File: src/rtl/train_sequencer.sv
// train_sequencer: forward/backward training-pass sequencer with per-layer handshake, iteration limit and watchdog
module train_sequencer #(
    parameter int LAYERS = 2,
    parameter int ITER_W = 8,
    parameter int TO_W   = 10,
    localparam int LW    = (LAYERS > 1) ? $clog2(LAYERS) : 1
) (
    input  logic              clk_i,
    input  logic              rst_i,
    input  logic              en_i,
    input  logic              init_i,
    input  logic              abort_i,
    input  logic [ITER_W-1:0] max_iter_i,
    input  logic              layer_done_i,
    input  logic              converged_i,
    output logic [1:0]        phase_o,
    output logic              first_pass_o,
    output logic [LW-1:0]     layer_o,
    output logic              layer_start_o,
    output logic              zero_loss_o,
    output logic              zero_final_o,
    output logic              zero_weight_update_o,
    output logic [ITER_W-1:0] iter_o,
    output logic              busy_o,
    output logic              done_o,
    output logic              timeout_o
);
    localparam logic [2:0] S_IDLE = 3'd0;
    localparam logic [2:0] S_FI   = 3'd1;
    localparam logic [2:0] S_FW   = 3'd2;
    localparam logic [2:0] S_BI   = 3'd3;
    localparam logic [2:0] S_BW   = 3'd4;
    localparam logic [2:0] S_DONE = 3'd5;
    localparam logic [2:0] S_ERR  = 3'd6;
    localparam logic [LW-1:0] LAST = LW'(LAYERS - 1);
    // last watchdog value before the terminal count of 2^TO_W-1
    localparam logic [TO_W-1:0] WD_END = ~TO_W'(1);

    logic [2:0]        state;
    logic [LW-1:0]     layer;
    logic [ITER_W-1:0] iter;
    logic              first_pass;
    logic [TO_W-1:0]   wdog;
    logic              last, limit, live, stop;

    assign last  = layer == LAST;
    assign limit = (max_iter_i != '0) && (iter >= max_iter_i);
    assign stop  = converged_i || limit;
    assign live  = en_i && !abort_i;

    assign zero_loss_o          = live && state == S_BW && layer_done_i && layer == '0;
    assign zero_final_o         = zero_loss_o;
    assign zero_weight_update_o = live && state == S_FW && layer_done_i && last && !first_pass && !stop;
    assign layer_start_o        = en_i && (state == S_FI || state == S_BI);

    assign busy_o       = state == S_FI || state == S_FW || state == S_BI || state == S_BW;
    assign done_o       = state == S_DONE;
    assign timeout_o    = state == S_ERR;
    assign phase_o      = state == S_IDLE ? 2'b00 :
                          (state == S_FI || state == S_FW) ? 2'b01 :
                          (state == S_BI || state == S_BW) ? 2'b10 : 2'b11;
    assign first_pass_o = first_pass;
    assign layer_o      = layer;
    assign iter_o       = iter;

    always_ff @(posedge clk_i or posedge rst_i) begin
        if (rst_i) begin
            state      <= S_IDLE;
            layer      <= '0;
            iter       <= '0;
            first_pass <= 1'b0;
            wdog       <= '0;
        end else if (en_i) begin
            if (abort_i) begin
                state      <= S_IDLE;
                layer      <= '0;
                iter       <= '0;
                first_pass <= 1'b0;
                wdog       <= '0;
            end else begin
                case (state)
                    S_IDLE, S_DONE: if (init_i) begin
                        state      <= S_FI;
                        layer      <= '0;
                        iter       <= '0;
                        first_pass <= 1'b1;
                        wdog       <= '0;
                    end
                    S_FI: begin
                        state <= S_FW;
                        wdog  <= '0;
                    end
                    S_BI: begin
                        state <= S_BW;
                        wdog  <= '0;
                    end
                    S_FW: if (layer_done_i) begin
                        if (!last) begin
                            layer <= layer + LW'(1);
                            state <= S_FI;
                        end else if (first_pass) begin
                            first_pass <= 1'b0;
                            state      <= S_BI;
                        end else begin
                            state <= stop ? S_DONE : S_BI;
                        end
                    end else begin
                        state <= (wdog == WD_END) ? S_ERR : state;
                        wdog  <= wdog + TO_W'(1);
                    end
                    S_BW: if (layer_done_i) begin
                        if (layer != '0) begin
                            layer <= layer - LW'(1);
                            state <= S_BI;
                        end else begin
                            iter  <= (&iter) ? iter : iter + ITER_W'(1);
                            state <= S_FI;
                        end
                    end else begin
                        state <= (wdog == WD_END) ? S_ERR : state;
                        wdog  <= wdog + TO_W'(1);
                    end
                    default: state <= state;
                endcase
            end
        end
    end
endmodule

File: config.mk
export PLATFORM = ihp-sg13g2
export DESIGN_NAME = train_sequencer
export DESIGN_NICKNAME = d
export VERILOG_FILES = /design/src/rtl/train_sequencer.sv
export SDC_FILE = /design/constraint.sdc
export NUM_CORES = 1
export LEC_CHECK = 0
export ABC_AREA = 1
export BUFFER_PORTS_ARGS = -buffer_cell sg13g2_buf_1
export CAP_MARGIN = 20
export CORE_AREA = 18 18 93 96
export DETAILED_ROUTE_END_ITERATION = 8
export DIE_AREA = 0 0 111 114
export PLACE_DENSITY = 0.74
export SLEW_MARGIN = 30
export SYNTH_ARGS = -nofsm -noshare
export SYNTH_HDL_FRONTEND = slang
export SYNTH_SLANG_ARGS = --single-unit
File: constraint.sdc
create_clock -name clk_i -period 1.2 [get_ports clk_i]
set_input_delay 0 -clock clk_i [delete_from_list [all_inputs] [get_ports clk_i]]
set_output_delay 0 -clock clk_i [all_outputs]
set_load 0.1 [all_outputs]
==> flow_summary.yaml, run 1 <==
critical_path:
  cp_data_required_time_ps: 1270
  crit_type: "reg -> reg"
  cp_max_fo: 5
  crit_arrival_ps: 1380
  endpoint_kind: "register"
  startpoint_type: "register"
drt:
  dr.pass1.iters: 4
  drt-total-wl_um: 6010
  drc: 0
  vias: 1686
  routed_via_density: 5.40
  initialDrtViolationCount: 64
  wl_per_cell_um: 19.3
  drtAntennaViolNets: 0
clock_tree:
  cts.htree.levels: 2
  cts_buffers: 5
  cts-root-buf: "buf_4"
  cts_buffer_depth: 2
  path_clk_slew_ps: 50
  cts.sinks: 23
  clk_latency_ps: 190
  cts_tree: "done"
layout:
  stdcell_count: 312
  diodes: 0
  utilization_pct: 68.2
  drive_gt1_share_pct: 31.7
  fin_nets: 326
  final_area_mm2: 0.00384
  syn2layout_area_growth_pct: 41.6
  fillCellCount: 289
sta:
  setup_viol: 15
  finalHoldViolations: 0
  worstMarginPinSlew_ps: 425
  max_slew_margin_pct: 83.0
  tns_ps: -781
  drv_fanout: 0
  maxSlewViolCount: 0
  fin_ws_ps: -102
  post-route-min-period_ps: 1300
  fmax_ghz: 0.768
  rsz0062_at_grt: "true"
  fin_crit_sh_pct: 109
  skew_ps: 4.50
  fin_hold_ws_ps: 39.3
floorplanning:
  die_w_um: 111
  coreArea_mm2: 0.00562
  rows: 20
  io_pins: 34
  start_util_pct: 48.2
  nWellTaps: 0
  fp.dieH_um: 114
  die-area_mm2: 0.0127
synth:
  ys_warn_count: 1
  syn_avg_cell_area_um2: 12.4
  ys.flop_type: "dfrbpq_1"
  synth_area_mm2: 0.00271
  synth_cell_types: 24
  synthCells: 218
  syn-num-nets: 233
  yosysSeqAreaShare_pct: 41.6
  synth_seq_cells: 23
place:
  preCtsSetupSlack_ps: -79.8
  place_hpwl_um: 4420
  placedInstanceArea_mm2: 0.00331
  dp_cells: 287
  portBuffers: 33
  gp_congestion: 0.459
pwr:
  leakagePower_nw: 134
  pwr-share-clk_pct: 14.9
  internal_power_mw: 1.56
  p_seq_share_pct: 50.4
  p_sw_mw: 0.775
  switching_share_pct: 33.2
  total_power_mw: 2.33
  share_comb_of_total_power_pct: 34.7
  p_per_area_mw_per_mm2: 608
  ir_drop_uv: 17000
grt:
  antenna_found_initial: 0
  overflow: 0
  grtUsageTotal_pct: 6.30
  grt_pass1_wl_um: 9110
  grt_pass1_vias: 1590
  grt_max_degree: 9
run:
  drv_cap: 0
status:
  status: "finished, violations left"
  failed_checks: "setup timing"
worst_hold_path:
  min_path_type: "in -> async"
cell families (layout without fill, tap and decap cells):
family                 count (synthesis)  in the layout  share of synthesized area [%]
AO/OA/AOI/OAI                         36             36                           12.7
AND/OR/NAND/NOR                      119            119                           36.2
buffers and inverters                 37            131                           7.90
XOR/XNOR                               3              3                           1.61
flip-flops                            23             23                           41.6
area by class of cell:
class,count,area [um^2],area share (%)
clock buffers,7,87.1,2.27
clock inverters,1,5.44,0.142
inverters,36,236,6.15
multi-input cells,158,1610,42.1
flip-flops and latches,23,1140,29.8
repair buffers,87,748,19.5
cells in the mapped netlist, drive strengths merged (4+ instances only):
cell type / instances / area share [%]
nor3: 13 / 4.6
nand2: 46 / 13
inv: 36 / 7.6
a21oi: 14 / 4.9
o21ai: 16 / 5.4
nor4: 4 / 1.6
nor2: 31 / 8.4
dfrbpq: 23 / 42
nand2b: 6 / 2.2
nor2b: 4 / 1.3
nand3: 7 / 2.3
and2: 4 / 1.3
a22oi: 6 / 2.4
sequential cells by signal, summed over array words and instances (netlist names):
register      cells
layer_o           1
iter_o            8
wdog             10
state             3
first_pass_o      1
worst max-delay path, cell delays in order, from the launching register on:
cell and delay (ps):
dfrbpq_2 210, inv_4 30, nand2_2 70, nand3_1 80, nor2_2 50, nand2_2 30
nand3_1 110, a21oi_2 100, nand2b_2 80, nor3_2 160, and2_1 140, o21ai_1 70
nor2b_1 60
timing repair:
item	CTS	global route
setup buffers	8	10
hold buffers	0	0
pin swaps	12	12
resized for setup	17	48
endpoints found under the setup margin	14	23
worst paths after layout:
kind / startpoint / endpoint / slack (ps) / cells past startpoint
max in group asynchronous: rst_i / iter_o[3]$_DFFE_PP0P_ / 860 / 3
max: state[0]$_DFFE_PP0P_ / wdog[6]$_DFFE_PP0P_ / -100 / 12
min in group clk_i: abort_i / first_pass_o$_DFFE_PP0P_ / 140 / 4
min reg2reg: wdog[7]$_DFFE_PP0P_ / wdog[7]$_DFFE_PP0P_ / 310 / 2
max reg2reg: state[0]$_DFFE_PP0P_ / wdog[6]$_DFFE_PP0P_ / -100 / 12
min: rst_i / iter_o[1]$_DFFE_PP0P_ / 40 / 2
layer usage:
layer	track usage (%)	up-vias	routed length (um)
Metal1	-	917	-
Metal2	17.6	732	3550
Metal3	8.90	37	2310
Metal4	0	0	150
Metal5	0	-	0
power by group through the flow:
stage          clock network [mW]  registers (mW)  logic [mW]
6_report                    0.347            1.17       0.810
5_1_grt                     0.384            1.18       0.864
4_1_cts                     0.352            1.17       0.721
3_5_place_dp                    0            1.18       0.650
3_3_place_gp                    0            1.18       0.648
2_1_floorplan                   0            1.34       0.317
layout by cell type, fill, tap and decap left out, drive strengths merged:
master  instances
buf            94
nand2          46
inv            37
nor2           31
dfrbpq         23
o21ai          16
a21oi          14
nor3           13
nand3           7
a22oi           6
nand2b          6
nor2b           4
and2            4
nor4            4
nand3b          2
nand4           2
xnor2           2
xor2            1
Power figures use the tool's default switching activity.
==> run 2, diff against run 1 <==
--- a/config.mk
+++ b/config.mk
@@ -11,8 +11,8 @@
 export CORE_AREA = 18 18 93 96
 export DETAILED_ROUTE_END_ITERATION = 8
 export DIE_AREA = 0 0 111 114
+export HOLD_SLACK_MARGIN = 0.06
 export PLACE_DENSITY = 0.74
-export SLEW_MARGIN = 30
 export SYNTH_ARGS = -nofsm -noshare
 export SYNTH_HDL_FRONTEND = slang
 export SYNTH_SLANG_ARGS = --single-unit
==> flow_summary.yaml, run 2 (same netlist as run 1, synthesis figures left out) <==
status:
  status: "finished, violations left"
  failed_checks: "setup timing"
drt:
  dr.pass1.iters: 4
  wl_per_cell_um: 19.2
  drt-total-wl_um: 6000
  drtAntennaViolNets: 0
  routed_via_density: 5.38
  drc: 0
  initialDrtViolationCount: 65
  wl_metal2_um: 3560
  vias: 1685
  wl_metal4_um: 130
  dr_wl_metal3_um: 2290
floorplanning:
  die_w_um: 111
  nWellTaps: 0
  start_util_pct: 48.2
  io_pins: 34
  rows: 20
  coreArea_mm2: 0.00562
  die-area_mm2: 0.0127
  fp.dieH_um: 114
critical_path:
  cp_data_required_time_ps: 1270
  cp_max_fo: 5
  startpoint_type: "register"
  crit_type: "reg -> reg"
  crit_arrival_ps: 1380
  reg2reg_slack_ps: -110
  endpoint_kind: "register"
clock_tree:
  cts-root-buf: "buf_4"
  cts_tree: "done"
  cts_buffer_depth: 2
  cts.htree.levels: 2
  clk_latency_ps: 190
  cts_buffers: 5
  path_clk_slew_ps: 50
  cts.sinks: 23
grt:
  grt_pass1_wl_um: 9140
  grtUsageTotal_pct: 6.32
  grt_pass1_vias: 1595
  antenna_found_initial: 0
  overflow: 0
  grt_max_degree: 9
layout:
  largest_reg_flops: 10
  syn2layout_area_growth_pct: 42.2
  diodes: 0
  layout_common_cells: "buf_1, inv_1, nand2_2, nand2_1"
  layout_commonest_cell: "buf_1"
  drive_gt1_share_pct: 31.6
  utilization_pct: 68.5
  top_register: "wdog"
  fin_nets: 327
pwr:
  ir_drop_uv: 17000
  leakagePower_nw: 133
  p_per_area_mw_per_mm2: 606
sta:
  fin_ws_ps: -108
  fin_crit_sh_pct: 109
  finalHoldViolations: 0
  skew_ps: 5.48
  max_slew_margin_pct: 83.0
  rsz0062_at_grt: "true"
  post-route-min-period_ps: 1310
  worstMarginPinSlew_ps: 425
  drv_fanout: 0
  setup_viol: 16
  maxSlewViolCount: 0
  fmax_ghz: 0.765
place:
  preCtsSetupSlack_ps: -79.8
  gp_congestion: 0.459
  portBuffers: 33
  place_hpwl_um: 4420
worst_hold_path:
  min_path_type: "in -> reg"
run:
  drv_cap: 0
==> run 2: cell types whose count changed in the layout (fill, tap and decap cells not counted), sizes merged <==
cell,delta
dlygate4sd3,+1
==> run 2: metrics by stage <==
stage / TNS [ps] / power, mW / instances / instance area (um^2) / hold slack, ps
finish: -944 / 2.33 / 313 / 3850 / 139
global route: -2490 / 2.43 / 313 / 3850 / 163
CTS: -123 / 2.25 / 304 / 3570 / 124
detailed placement: -443 / 1.83 / 287 / 3310 / 234
global placement: 0 / 1.83 / 287 / 3310 / 234
floorplan: -2260 / 1.66 / 218 / 2790 / 138
==> run 2: path summary, 6_finish.rpt <==
kind                                       from                  endpoint  cells after the start
setup / recovery           state[0]$_DFFE_PP0P_       wdog[6]$_DFFE_PP0P_                     12
hold / removal                          abort_i  first_pass_o$_DFFE_PP0P_                      4
setup reg to reg           state[0]$_DFFE_PP0P_       wdog[6]$_DFFE_PP0P_                     12
hold reg to reg             wdog[7]$_DFFE_PP0P_       wdog[7]$_DFFE_PP0P_                      2
max in group asynchronous                 rst_i     iter_o[3]$_DFFE_PP0P_                      4
min in group asynchronous                 rst_i     iter_o[1]$_DFFE_PP0P_                      3
==> run 2: report_power, final <==
part           switching [mW]  internal, mW
Sequential             0.0456          1.13
Clock                   0.172         0.175
Combinational           0.558         0.255
==> run 2: metal layers <==
layer   global-route usage (%)  share of wire (%)  vias up
Metal5                       0               0.25        -
Metal4                       0                2.2        4
Metal3                    8.93                 38       38
Metal1                       -                  -      919
Metal2                    17.7                 59      724
==> run 2: what timing repair did <==
action | 4_1_cts | 5_1_grt
endpoints found under the hold margin | 1 | 0
hold buffers | 1 | 0
setup buffers | 8 | 10
setup endpoints to repair | 14 | 23
pin swaps | 12 | 12
gates resized for setup | 17 | 48
==> run 2: cell type report <==
type / instances / area [um^2]
timing repair buffer: 88 / 764
inverter: 36 / 236
clock inverter: 1 / 5.44
clock buffer: 7 / 87.1
fill: 291 / 1770
multi-input combinational: 158 / 1610
sequential: 23 / 1140
==> run 2: worst max-delay path, cell delays in order (launching register included) <==
cell      delay, ps
dfrbpq_2        210
inv_4            30
nand2_2          70
nand3_1          80
nor2_2           50
nand2_2          30
nand3_1         110
a21oi_2         100
nand2b_2         80
nor3_2          170
and2_1          140
o21ai_1          70
nor2b_1          60
==> run 3, diff against run 2 <==
--- a/config.mk
+++ b/config.mk
@@ -9,6 +9,7 @@
 export BUFFER_PORTS_ARGS = -buffer_cell sg13g2_buf_1
 export CAP_MARGIN = 20
 export CORE_AREA = 18 18 93 96
+export CTS_BUF_LIST = sg13g2_buf_4 sg13g2_buf_8 sg13g2_buf_16
 export DETAILED_ROUTE_END_ITERATION = 8
 export DIE_AREA = 0 0 111 114
 export HOLD_SLACK_MARGIN = 0.06
==> flow_summary.yaml, run 3 (same netlist as run 1, synthesis figures left out) <==
sta:
  fin_ws_ps: -98.3
  rsz0062_at_grt: "true"
  skew_ps: 6.01
  max_slew_margin_pct: 83.1
  post-route-min-period_ps: 1300
  maxSlewViolCount: 0
  tns_ps: -551
  worstMarginPinSlew_ps: 425
  fmax_ghz: 0.770
  fin_crit_sh_pct: 108
  finalHoldViolations: 0
  drv_fanout: 0
  setup_viol: 14
critical_path:
  cp_max_fo: 5
  endpoint_kind: "register"
  crit_type: "reg -> reg"
  cp_cell_sequence: "inv_4, nand2_2, nand3_1, nor2_2, nand2_2, nand3_1, a21oi_2, nand2b_2, nor3_2, and2_1, nor2_1, nor3_2"
  r2r_cells: 12
  crit_slowest_cell: "dfrbpq_2"
  crit-reg2reg-launch: "state[0]$_DFFE_PP0P_"
  cp_data_required_time_ps: 1270
  reg2reg_slack_ps: -100
  critPathCapture: "wdog[5]$_DFFE_PP0P_"
  max_stage_delay_ps: 210
  r2r-end: "wdog[5]$_DFFE_PP0P_"
  startpoint_type: "register"
  crit_arrival_ps: 1370
  worstSetupStartpoint: "state[0]$_DFFE_PP0P_"
drt:
  wl_per_cell_um: 19.8
  drc: 0
  dr.pass1.iters: 4
  initialDrtViolationCount: 59
  vias: 1745
  drt-total-wl_um: 6290
  routed_via_density: 5.50
  drtAntennaViolNets: 0
layout:
  drive_gt1_share_pct: 31.9
  layout_common_cells: "buf_1, inv_1, nand2_2, nand2_1"
  diodes: 0
  fin_nets: 331
  layout_commonest_cell: "buf_1"
  largest_reg_flops: 10
  top_register: "wdog"
  syn2layout_area_growth_pct: 42.3
  fillCellCount: 299
pwr:
  pwr-share-clk_pct: 14.3
  switching_share_pct: 33.7
  internal_power_mw: 1.56
  share_comb_of_total_power_pct: 35.9
  p_per_area_mw_per_mm2: 612
  p_seq_share_pct: 49.8
  leakagePower_nw: 131
  p_sw_mw: 0.795
  ir_drop_uv: 22300
status:
  failed_checks: "setup timing"
  status: "finished, violations left"
place:
  preCtsSetupSlack_ps: -79.8
  portBuffers: 33
  gp_congestion: 0.459
  place_hpwl_um: 4420
grt:
  grt_pass1_vias: 1650
  overflow: 0
  antenna_found_initial: 0
  grtUsageTotal_pct: 6.52
  grt_max_degree: 9
  grt_pass1_wl_um: 9400
floorplanning:
  io_pins: 34
  coreArea_mm2: 0.00562
  die_w_um: 111
  fp.dieH_um: 114
  start_util_pct: 48.2
  rows: 20
  nWellTaps: 0
  die-area_mm2: 0.0127
clock_tree:
  cts_tree: "done"
  cts_buffers: 5
  cts.htree.levels: 2
  cts_buffer_depth: 2
  cts.sinks: 23
  clk_latency_ps: 190
  cts-root-buf: "buf_4"
  path_clk_slew_ps: 50
run:
  drv_cap: 0
worst_hold_path:
  min_path_type: "in -> reg"
run 3: cell types whose count changed in the layout (fill, tap and decap cells not counted), sizes merged:
cell	change
buf	+2
inv	+2
run 3: timing repair:
action	CTS	global route
setup endpoints to repair	14	24
hold endpoints to repair	1	0
pin swaps	12	16
setup buffers	13	14
hold buffers	1	0
gates resized for setup	17	49
run 3: worst max-delay path: cells and delay by family, from the launching register on:
family                 cells  cell delay, ps
buffers and inverters      1              30
DFF                        1             210
and+or+nand+nor           10             830
AOI/OAI and AO/OA          1             100
run 3: cell type report:
| cell class | instances | area (um^2) | area share (%) |
|---|---|---|---|
| Multi-Input combinational cell | 158 | 1620 | 41.9 |
| Sequential cell | 23 | 1140 | 29.7 |
| Timing Repair Buffer | 92 | 777 | 20.1 |
| Inverter | 36 | 229 | 5.93 |
| Clock buffer | 5 | 72.6 | 1.88 |
| Clock inverter | 3 | 16.3 | 0.424 |
run 3: per-stage QoR:
stage,utilization (%),hold WS [ps],instances,instance area [um^2],total power [mW]
6_report,68.5,160,317,3860,2.36
5_1_grt,68.5,175,317,3860,2.45
4_1_cts,64.0,120,309,3600,2.26
3_5_place_dp,58.9,234,287,3310,1.83
3_3_place_gp,58.9,234,287,3310,1.83
2_1_floorplan,-,138,218,2790,1.66
run 3: metal layers:
layer,up-vias,routed length [um],global-route usage [%]
Metal1,930,-,-
Metal2,778,3650,18.0
Metal3,37,2440,9.10
Metal4,0,199,0.396
Metal5,-,0,0
run 3: power by group through the flow:
stage	Sequential [mW]	Clock, mW	Combinational [mW]
finish	1.17	0.337	0.847
global placement	1.18	0	0.648
floorplan	1.34	0	0.317
detailed placement	1.18	0	0.650
global route	1.18	0.378	0.896
CTS	1.17	0.345	0.744
run 3: how the worst min path moves through the flow:
stage	start	end	slack [ps]	cells past startpoint
4_1_cts	abort_i	first_pass_o$_DFFE_PP0P_	120	4
5_1_grt	abort_i	first_pass_o$_DFFE_PP0P_	170	4
3_3_place_gp	rst_i	iter_o[1]$_DFFE_PP0P_	230	2
2_1_floorplan	abort_i	first_pass_o$_DFFE_PP0P_	140	3
3_5_place_dp	rst_i	iter_o[1]$_DFFE_PP0P_	230	2
6_report	abort_i	first_pass_o$_DFFE_PP0P_	160	4
